[config.mk]
export PLATFORM = asap7
export DESIGN_NAME = branch_predict_flush
export DESIGN_NICKNAME = d
export VERILOG_FILES = /design/src/rtl/branch_predict_flush.sv
export SDC_FILE = /design/constraint.sdc
export NUM_CORES = 1
export LEC_CHECK = 0
export BUFFER_PORTS_ARGS = -buffer_cell BUFx2_ASAP7_75t_R
export CORE_ASPECT_RATIO = 2
export CORE_UTILIZATION = 28
export CORNER = WC
export CTS_CLUSTER_SIZE = 12
export DETAILED_ROUTE_END_ITERATION = 16
export PLACE_DENSITY = 0.59
export SETUP_SLACK_MARGIN = 40.0
export SLEW_MARGIN = 20
export SYNTH_ARGS = -nofsm -noshare
export SYNTH_HDL_FRONTEND = slang
export SYNTH_SLANG_ARGS = --single-unit
[constraint.sdc]
# times in ps, capacitances in fF
create_clock -name clk -period 1190 [get_ports clk]
set_clock_uncertainty 5 [all_clocks]
set_input_delay 119 -clock clk [delete_from_list [all_inputs] [get_ports clk]]
set_output_delay 119 -clock clk [all_outputs]
set_load 0.5 [all_outputs]
[src/rtl/branch_predict_flush.sv]
// Bimodal branch predictor (2-bit BHT) with EX-stage misprediction flush/redirect and perf counters.
// Latency: prediction and flush/redirect are combinational; BHT and counters update on the next clk edge; no backpressure.
module branch_predict_flush #(
  parameter int IDX_W      = 6,
  parameter int PC_W       = 32,
  parameter int CNT_W      = 16,
  parameter int PREDICT_EN = 1
) (
  input  logic             clk,
  input  logic             rst,
  input  logic [PC_W-1:0]  if_pc,
  output logic             if_pred_taken,
  input  logic             ex_valid,
  input  logic [PC_W-1:0]  ex_pc,
  input  logic [2:0]       ex_addr_sel,
  input  logic             ex_less,
  input  logic             ex_zero,
  input  logic             ex_pred_taken,
  output logic             flush_out,
  output logic [1:0]       redirect_sel,
  output logic [CNT_W-1:0] branch_cnt,
  output logic [CNT_W-1:0] mispred_cnt
);

  localparam int NUM_ENT = 1 << IDX_W;

  logic [1:0]       bht_q [NUM_ENT];
  logic [1:0]       bht_d [NUM_ENT];
  logic [CNT_W-1:0] branch_cnt_q, branch_cnt_d;
  logic [CNT_W-1:0] mispred_cnt_q, mispred_cnt_d;

  logic [IDX_W-1:0] if_idx;
  logic [IDX_W-1:0] ex_idx;
  logic             is_cond;
  logic             is_jump;
  logic             actual;
  logic             pred_eff;
  logic             mispred;
  logic             unused_pc_bits;

  assign if_idx = if_pc[IDX_W+1:2];
  assign ex_idx = ex_pc[IDX_W+1:2];
  assign unused_pc_bits = ^{if_pc[PC_W-1:IDX_W+2], if_pc[1:0], ex_pc[PC_W-1:IDX_W+2], ex_pc[1:0]};

  assign is_cond  = ex_valid && (ex_addr_sel == 3'd1 || ex_addr_sel == 3'd2);
  assign is_jump  = ex_valid && (ex_addr_sel == 3'd3 || ex_addr_sel == 3'd4);
  assign actual   = (ex_addr_sel == 3'd1) ? ex_less : ex_zero;
  assign pred_eff = (PREDICT_EN != 0) ? ex_pred_taken : 1'b0;
  assign mispred  = is_cond && (actual != pred_eff);

  // Lookup reads the registered table, so a same-index update is not visible until next cycle.
  assign if_pred_taken = (PREDICT_EN != 0) ? bht_q[if_idx][1] : 1'b0;

  always_comb begin
    flush_out    = 1'b0;
    redirect_sel = 2'd0;
    if (mispred) begin
      flush_out    = 1'b1;
      redirect_sel = actual ? 2'd1 : 2'd2;
    end else if (is_jump) begin
      flush_out    = 1'b1;
      redirect_sel = 2'd1;
    end
  end

  always_comb begin
    bht_d = bht_q;
    if (is_cond) begin
      if (actual && bht_q[ex_idx] != 2'b11) begin
        bht_d[ex_idx] = bht_q[ex_idx] + 2'd1;
      end else if (!actual && bht_q[ex_idx] != 2'b00) begin
        bht_d[ex_idx] = bht_q[ex_idx] - 2'd1;
      end
    end
  end

  always_comb begin
    branch_cnt_d  = branch_cnt_q;
    mispred_cnt_d = mispred_cnt_q;
    if (is_cond && !(&branch_cnt_q)) begin
      branch_cnt_d = branch_cnt_q + CNT_W'(1);
    end
    if (mispred && !(&mispred_cnt_q)) begin
      mispred_cnt_d = mispred_cnt_q + CNT_W'(1);
    end
  end

  always_ff @(posedge clk or posedge rst) begin
    if (rst) begin
      for (int i = 0; i < NUM_ENT; i++) begin
        bht_q[i] <= 2'b01;
      end
      branch_cnt_q  <= '0;
      mispred_cnt_q <= '0;
    end else begin
      bht_q         <= bht_d;
      branch_cnt_q  <= branch_cnt_d;
      mispred_cnt_q <= mispred_cnt_d;
    end
  end

  assign branch_cnt  = branch_cnt_q;
  assign mispred_cnt = mispred_cnt_q;

endmodule

==> impl_metrics.toml, run 1 <==
[status]
status = "finished, final reports clean"

[routing]
num_vias = 12000
m2Wirelength_um = 1370
drt_wl_total_um = 4580
drtIter0Drc = 204
ant_nets = 0
vias_per_cell = 7.94
wl_m3_um = 2660
drc_errors = 0
m4WireLength_um = 339
firstDrtPassIters = 4
wire_per_inst_um = 3.03
routed.top_layer = "M5"

[floorplanning]
fp.coreArea_sq_um = 536
initial_core_util_pct = 28.3
die_x_um = 18.5
row_count = 121
dieArea_sq_um = 645
die_h_um = 34.9
ioPinCount = 109

[final_layout]
fillers = 2473
n_antenna_cell = 0
fin_util_pct = 31.9
fin_nets = 1332
multi_input_area_sq_um = 78.7
drive_gt1_share_pct = 26.5
syn2layout_area_growth_pct = 12.5
regArea_sq_um = 60.7

[clock_tree]
htreeDepth = 4
clkLatencyLatePin_ps = 120
cts.clk_slew.worst_paths_ps = 20
cts_root_buf = "BUFx8"
cts_tree = "done"
clock_path_buffers = 2
cts_setup_buffers = 0
post_cts_resize_count = 0
cts_inserted_buffers = 17
ctsHoldBuffers = 0
clkSinkCount = 160

[sta]
timing.final.crit_share_pct = 75.7
worst_pin_slew_ps = 269
hold_viol_final = 0
finalSetupTns_ps = 0
setup_violations = 0
max-slew-margin-rel_pct = 16.0
maxSlewViolCount = 0
max_freq_mhz = 1110
rsz0062_at_grt = "false"
period_needed_ps = 901

[critical_path]
worstPathCellList = "BUFx2 -> INVx2 -> OR3x1 -> OA221x2 -> OA211x2 -> OR4x1 -> OR3x2 -> OR3x1 -> AND2x4 -> BUFx5 -> AND4x1 -> AOI21x1"
regToRegSetupSlack_ps = 384
cp.required_ps = 1252
worstPathMaxFanout = 48
cp-start-kind = "input port"
worstReg2RegEnd = "bht_q[112]"
criticalPathCategory = "in2reg"
cp_slowest_cell = "OR3x1"
cp_slowest_stage_delay_ps = 110
cpMostUsedCell = "OR3x1"
path_delay_family = "simple AND/OR/NAND/NOR gates"
reg2reg_depth = 11
path_buf_inv = 3
reg2reg_from = "bht_q[68]"
crit_path_end_kind = "flop"
cp_data_arrival_time_ps = 963

[synth]
yosys_warnings = 1
ys_types = 41
synthFlopType = "DFFASRHQNx1"
syn-mean-instance-area_sq_um = 0.139
yosysTopAreaCell = "DFFASRHQNx1"
yosysTopAreaCellShare_pct = 39.9
synthCells = 1090
synth-seq-cells = 160
synthTopCellsByArea = "DFFASRHQNx1, AOI21x1, OR3x1, AND4x1, OA211x2"
async_flop_share_pct = 100
syn_area_sq_um = 152
seq_area_frac_synth_pct = 39.9
synth_common_cells = "DFFASRHQNx1, AOI21x1, OR3x1"
synth_most_common_cell = "DFFASRHQNx1"

[power_and_ir_drop]
pwr_density_cell_nw_per_um2 = 2120
p_leak_uw = 1.72
ir_worst_vdd_uv = 1050

[grt]
grt_pass1_vias = 10800
grt_max_degree = 70
grt_pass1_wl_um = 6620
grtUsageTotal_pct = 8.43
gr-total-overflow = 0

[worst_hold_path]
holdCritPathClass = "in2async"

[place]
place_congestion = 0.572
hpwlAfterDp_um = 3200
io_buffers = 56

[flow_run]
drv_cap = 0
==> sequential cells by signal (all words and copies together) (netlist names) <==
register,flops
branch_cnt,16
bht_q,128
mispred_cnt,16
==> power by group <==
group	internal, uW	switching [uW]	total (uW)
Sequential	125	10.8	136
Clock	86.2	55.6	142
Combinational	32.0	50.5	83.7
==> stage by stage <==
step	power, uW	worst slack, ps	instances	cell area, sq um	hold WS, ps
4_1_cts	363	320	1512	171	48.1
6_report	362	289	1512	171	39.9
2_1_floorplan	208	455	1249	159	74.6
3_3_place_gp	220	212	1482	164	77.2
5_1_grt	371	298	1512	171	46.3
3_5_place_dp	221	205	1482	164	78.8
==> cell usage in the layout, fill, tap and decap left out, drive strengths merged, types with 48 or more instances in the layout <==
| cell | synthesis | routed |
|---|---|---|
| BUF | 95 | 108 |
| INV | 91 | 99 |
| OR3 | 119 | 119 |
| OA211 | 56 | 56 |
| AND4 | 92 | 92 |
| NAND2 | 48 | 48 |
| DFFASRHQN | 160 | 160 |
| TIEHI | 1 | 160 |
| AOI21 | 130 | 130 |
| OA21 | 64 | 64 |
==> logic make-up after synthesis <==
kind of cell / synth area share [%]
xor gates and xnor gates: 2.43
and+or+nand+nor: 24.9
DFF: 39.9
AOI/OAI and AO/OA: 24.5
buffers and inverters: 8.23
other: 0.0288
==> how the worst max path moves through the flow <==
stage	startpoint	to	slack [ps]	cells past startpoint
5_1_grt	ex_pc[2]	bht_q[85]	298	13
6_report	ex_pc[2]	bht_q[112]	289	12
3_5_place_dp	ex_pc[2]	bht_q[85]	205	13
2_1_floorplan	ex_pc[3]	bht_q[54]	455	12
3_3_place_gp	ex_pc[2]	bht_q[84]	212	13
4_1_cts	ex_pc[2]	bht_q[85]	320	13
==> metal layers <==
metal  vias up  GRT usage [%]
M4          92           1.56
M7           -              0
M5           0           3.21
M2        7036           15.5
M6           0              0
M1        4137              -
M3         737           20.2
==> layout make-up <==
cell class	count	share of cell area, %
clock buffers	22	3.52
tie cells	160	4.10
repair buffers	86	3.89
multi-input cells	743	46.1
flip-flops and latches	160	35.5
inverters	91	2.40
well taps	242	4.13
clock inverters	8	0.401
==> worst register-to-register path: cells and delay by family (launching register included) <==
family	cells	stage delay, ps
simple gates	6	388
buf+inv	1	112
flops	1	100
compound gates	4	160
Note: power is estimated with default switching activity, not from simulation.
==> run 2: changes to the inputs <==
--- a/config.mk
+++ b/config.mk
@@ -5,6 +5,7 @@
 export SDC_FILE = /design/constraint.sdc
 export NUM_CORES = 1
 export LEC_CHECK = 0
+export ABC_AREA = 1
 export BUFFER_PORTS_ARGS = -buffer_cell BUFx2_ASAP7_75t_R
 export CORE_ASPECT_RATIO = 2
 export CORE_UTILIZATION = 28
==> constraint.sdc (replaced) <==
# times in ps, capacitances in fF
create_clock -name clk -period 740 [get_ports clk]
set_clock_uncertainty 5 [all_clocks]
set_input_delay 74 -clock clk [delete_from_list [all_inputs] [get_ports clk]]
set_output_delay 74 -clock clk [all_outputs]
set_load 0.5 [all_outputs]
==> run 2 against run 1 <==
Via count is 5.6% higher. Die area is 18% higher. Highest routed layer unchanged. Combinational power is 120% higher. Design area is 23% higher. Synthesized cell count is 31% higher. Sequential power is 32% higher. Global-route usage is 1.1 points lower. Power is 68% higher.
==> impl_metrics.toml, run 2 <==
[routing]
drc_errors = 0
m2Wirelength_um = 1320
ant_nets = 0
wire_per_inst_um = 2.30
drt_wl_total_um = 4530
firstDrtPassIters = 4
drtIter0Drc = 145
m4WireLength_um = 227
num_vias = 12700
vias_per_cell = 6.43
wl_m3_um = 2820

[critical_path]
cp_slowest_stage_delay_ps = 98
cp_slowest_cell = "DFFASRHQNx1"
worstPathMaxFanout = 11
cp-start-kind = "flop"
cpMostUsedCell = "NAND2x1"
crit_path_end_kind = "flop"
criticalPathCategory = "reg2reg"
cp.required_ps = 809
reg2reg_depth = 16
cp_data_arrival_time_ps = 704
worstPathCellList = "INVx1 -> NOR2x1 -> NOR2x1 -> NAND2x1 -> AND2x2 -> AOI21x1 -> INVx1 -> NAND2x1 -> NOR2x1 -> NAND2x1 -> OAI21x1 -> AOI21x1 -> BUFx6f -> BUFx3 -> NAND2x1 -> OAI21x1"

[synth]
synth-seq-cells = 160
syn_area_sq_um = 181
yosysTopAreaCell = "DFFASRHQNx1"
async_flop_share_pct = 100
synthCells = 1425
synthTopCellsByArea = "DFFASRHQNx1, OAI21x1, INVx1, NOR2x1, AND2x2"
ys_types = 36
yosysTopAreaCellShare_pct = 33.5
syn-mean-instance-area_sq_um = 0.127
synth_common_cells = "OAI21x1, INVx1, DFFASRHQNx1"
synthFlopType = "DFFASRHQNx1"
seq_area_frac_synth_pct = 33.5
yosys_warnings = 1
synth_most_common_cell = "OAI21x1"

[power_and_ir_drop]
pwr_density_cell_nw_per_um2 = 2900
p_leak_uw = 2.33
ir_worst_vdd_uv = 1830

[sta]
max_freq_mhz = 1570
hold_viol_final = 0
setup_violations = 0
rsz0062_at_grt = "false"
worst_pin_slew_ps = 258
finalSetupTns_ps = 0
timing.final.crit_share_pct = 85.8
period_needed_ps = 635
max-slew-margin-rel_pct = 19.4
maxSlewViolCount = 0

[clock_tree]
clkSinkCount = 160
htreeDepth = 4
cts_inserted_buffers = 17
cts_setup_buffers = 0
cts_root_buf = "BUFx8"
cts.clk_slew.worst_paths_ps = 21
clock_path_buffers = 2
cts_tree = "done"
clkLatencyLatePin_ps = 121

[status]
status = "finished, final reports clean"

[place]
place_congestion = 0.588
io_buffers = 56
hpwlAfterDp_um = 3540
placed_cell_area_sq_um = 201

[floorplanning]
die_h_um = 38.0
ioPinCount = 109
die_x_um = 20.0
fp.coreArea_sq_um = 639
dieArea_sq_um = 759
initial_core_util_pct = 28.4
row_count = 132

[grt]
gr-total-overflow = 0
grt_pass1_wl_um = 6740
grt_pass1_vias = 12100
grt_max_degree = 71
grtUsageTotal_pct = 7.34

[final_layout]
regArea_sq_um = 60.7
n_antenna_cell = 0
syn2layout_area_growth_pct = 15.6
layout_common_cells = "OAI21x1, INVx1, DFFASRHQNx1, TIEHIx1, NOR2x1"
fillers = 3028
top_register = "bht_q"
final_common_cell = "OAI21x1"
fin_nets = 1767
multi_input_area_sq_um = 98.0
final_area_sq_um = 210
largest_reg_flops = 128
drive_gt1_share_pct = 26.2

[worst_hold_path]
holdCritPathClass = "in2async"

[flow_run]
drv_cap = 0
[run 2: logic make-up after synthesis]
| family | Yosys count | share of synthesized area [%] |
|---|---|---|
| DFF | 160 | 33.5 |
| and+or+nand+nor | 448 | 24.9 |
| AOI/OAI and AO/OA | 433 | 27.0 |
| other | 1 | 0.0241 |
| xor gates and xnor gates | 23 | 2.04 |
| buffers and inverters | 360 | 12.6 |
[run 2: worst max-delay path: cells and delay by family, from the launching register on]
kind	cells	cell delay, ps
buf+inv	4	151
compound gates	4	112
flops	1	98
simple gates	8	207
[run 2: worst paths after layout]
kind,slack [ps],end,start
hold / removal,8,bht_q[66],rst
setup / recovery,105,bht_q[108],bht_q[127]
min in group clk,71,mispred_cnt[14],ex_pred_taken
hold reg to reg,86,branch_cnt[14],branch_cnt[14]
max in group asynchronous,485,bht_q[50],rst
setup reg to reg,105,bht_q[108],bht_q[127]
[run 2: area by class of cell]
cell class	count	area share, %
repair buffers	165	7.42
tie cells	160	3.34
clock inverters	13	1.09
well taps	264	3.67
flip-flops and latches	160	28.9
multi-input cells	905	46.8
inverters	285	6.06
clock buffers	19	2.71
[run 2: power by group]
group	leakage, uW	switching (uW)	internal, uW
sequential	0.310	17.2	162
combinational	1.87	109	77.4
clock	0.149	101	139
total	2.33	227	378
[run 2: what timing repair did]
item | 4_1_cts | 5_1_grt
hold buffers | 1 | 1
setup endpoints to repair | 0 | 2
endpoints found under the hold margin | 9 | 6
gates resized for setup | 0 | 0
[run 2: per-stage QoR]
step                      hold slack, ps  setup WS (ps)  util (%)  power (uW)  std cells
final                               8.22            105      32.8         608       1971
after global routing                2.32           79.9      32.8         629       1971
after CTS                           18.2           60.3      32.6         612       1967
after detailed placement            86.1           16.4      31.4         370       1934
after global placement              82.7           18.6      31.4         368       1934
after floorplan                     78.9           86.4         -         327       1584
[run 2: routing by layer]
metal  global-route usage [%]  part of all wire, %  vias to the layer above
M1                          -                    -                     4826
M5                       2.29                  3.5                        0
M2                       12.2                   29                     7268
M7                          0                    0                        -
M4                       1.22                  5.0                       84
M6                          0                    0                        0
M3                       19.1                   62                      494
==> run 3: changes to the inputs <==
--- a/config.mk
+++ b/config.mk
@@ -7,12 +7,15 @@
 export LEC_CHECK = 0
 export ABC_AREA = 1
 export BUFFER_PORTS_ARGS = -buffer_cell BUFx2_ASAP7_75t_R
+export CELL_PAD_IN_SITES_DETAIL_PLACEMENT = 0
+export CELL_PAD_IN_SITES_GLOBAL_PLACEMENT = 1
 export CORE_ASPECT_RATIO = 2
+export CORE_MARGIN = 2
 export CORE_UTILIZATION = 28
 export CORNER = WC
 export CTS_CLUSTER_SIZE = 12
 export DETAILED_ROUTE_END_ITERATION = 16
-export PLACE_DENSITY = 0.59
+export PLACE_DENSITY = 0.67
 export SETUP_SLACK_MARGIN = 40.0
 export SLEW_MARGIN = 20
 export SYNTH_ARGS = -nofsm -noshare
==> run 3 against run 2 <==
First-iteration DRC count shrank 13%. Hold slack gained 12 ps. Critical path depth decreased by 2. Die area is 16% higher.
==> impl_metrics.toml, run 3 (synthesis results as in run 2) <==
[status]
status = "finished, final reports clean"

[routing]
ant_nets = 0
drtIter0Drc = 126
drc_errors = 0
drt_wl_total_um = 4680
m2Wirelength_um = 1440
vias_per_cell = 6.39
wl_m3_um = 2920
m4WireLength_um = 191
firstDrtPassIters = 3
num_vias = 12500
wire_per_inst_um = 2.38

[sta]
period_needed_ps = 640
timing.final.crit_share_pct = 86.5
max-slew-margin-rel_pct = 28.5
setup_violations = 0
finalSetupTns_ps = 0
maxSlewViolCount = 0
rsz0062_at_grt = "false"
worst_pin_slew_ps = 229
max_freq_mhz = 1560
setup_slack_ps = 100
hold_viol_final = 0

[worst_hold_path]
holdCritPathClass = "in2async"

[place]
hpwlAfterDp_um = 3640
placed_cell_area_sq_um = 200
dp.cells = 1927
place_congestion = 0.571
io_buffers = 56
dp_slack_ps = 16.0

[final_layout]
fillers = 3087
syn2layout_area_growth_pct = 15.8
top_register = "bht_q"
largest_reg_flops = 128
final_common_cell = "OAI21x1"
fin_nets = 1759
drive_gt1_share_pct = 25.9
n_antenna_cell = 0
final_cell_count_no_fill = 1963
final_area_sq_um = 210
layout_common_cells = "OAI21x1, INVx1, DFFASRHQNx1, TIEHIx1, NOR2x1"
fin_util_pct = 32.8

[clock_tree]
cts_tree = "done"
cts_inserted_buffers = 17
clock_path_buffers = 2
htreeDepth = 4
cts_root_buf = "BUFx8"
cts_setup_buffers = 0
clkSinkCount = 160
cts.clk_slew.worst_paths_ps = 22
clkLatencyLatePin_ps = 122

[critical_path]
worstPathMaxFanout = 11
criticalPathCategory = "reg2reg"
cp.required_ps = 809
cp_data_arrival_time_ps = 709
cp-start-kind = "flop"
crit_path_end_kind = "flop"

[grt]
gr-usage-m2_pct = 10.9
grt_pass1_vias = 12000
grtUsageTotal_pct = 6.50
grt_util_m4_pct = 1.19
gr-total-overflow = 0
grt_max_degree = 67
grt_pass1_wl_um = 6950
m3_usage_pct = 16.8
grt_busiest_layer = "M3"

[power_and_ir_drop]
comb_power_share_pct = 30.7
pwr_density_cell_nw_per_um2 = 2910
net-switching-power_uw = 236
p_sw_share_pct = 38.6
internal_power_uw = 372
pwr-share-seq_pct = 29.4
pwr-share-clk_pct = 39.9
p_leak_uw = 2.32
ir_worst_vdd_uv = 1870

[floorplanning]
die_h_um = 40.0
row_count = 132
fp.coreArea_sq_um = 639
dieArea_sq_um = 879
initial_core_util_pct = 28.4
ioPinCount = 109
die_x_um = 22.0

[flow_run]
drv_cap = 0
==> run 3: changes by cell type in the layout (fill, tap and decap cells not counted), sizes merged <==
| cell | delta |
|---|---|
| BUF | -9 |
| CKINVDC | +5 |
| AO31 | -1 |
| INV | -3 |
==> run 3: layout make-up <==
class / instances / area (sq um) / area share, %
Sequential cell: 160 / 60.7 / 28.9
Multi-Input combinational cell: 904 / 97.8 / 46.6
Tie cell: 160 / 7.00 / 3.34
Timing Repair Buffer: 158 / 15.1 / 7.20
Clock buffer: 17 / 5.31 / 2.53
Inverter: 285 / 12.7 / 6.05
Clock inverter: 15 / 3.60 / 1.72
Tap cell: 264 / 7.70 / 3.67
==> run 3: power groups by stage <==
stage                     Sequential, uW  Clock [uW]  Combinational [uW]
after detailed placement             182           0                 188
after CTS                            179         248                 188
after global routing                 181         255                 198
after global placement               182           0                 186
after floorplan                      180           0                 148
final                                179         243                 187
==> run 3: metrics by stage <==
| stage | hold slack [ps] | total power, uW |
|---|---|---|
| after global placement | 83.1 | 368 |
| after floorplan | 78.9 | 327 |
| after CTS | 17.4 | 615 |
| final | 20.3 | 610 |
| after detailed placement | 83.0 | 370 |
| after global routing | 13.6 | 633 |
==> run 3: critical path: stages (launching register included) <==
cell,delay [ps]
DFFASRHQNx1,100
INVx1,35
NOR2x1,24
OR3x1,50
NAND2x1,34
OAI21x1,21
NAND2x1,37
NOR2x1,29
NAND2x1,43
AOI21x1,29
OAI21x1,35
BUFx5,59
BUFx6f,43
OAI21x1,21
OAI21x1,13
==> run 3: path summary, 6_finish.rpt <==
path	start	end	slack, ps	cells after the start
worst max-delay path	bht_q[71]	bht_q[116]	100	14
worst min-delay path	rst	bht_q[75]	20	4
worst max register to register	bht_q[71]	bht_q[116]	100	14
worst min register to register	branch_cnt[14]	branch_cnt[14]	84	1
max in group asynchronous	rst	bht_q[102]	519	5
min in group clk	ex_pred_taken	mispred_cnt[14]	65	7
==> run 3: per-layer routing <==
metal,vias to the layer above,part of all wire [%]
M1,4807,-
M2,7327,31
M3,353,62
M4,59,4.1
M5,2,2.9
M6,0,0
M7,-,0
==> run 3: what timing repair did <==
item | in CTS | in global routing
setup endpoints to repair | 0 | 0
resized for setup | 0 | 0
endpoints found under the hold margin | 10 | 14
hold buffers | 1 | 1
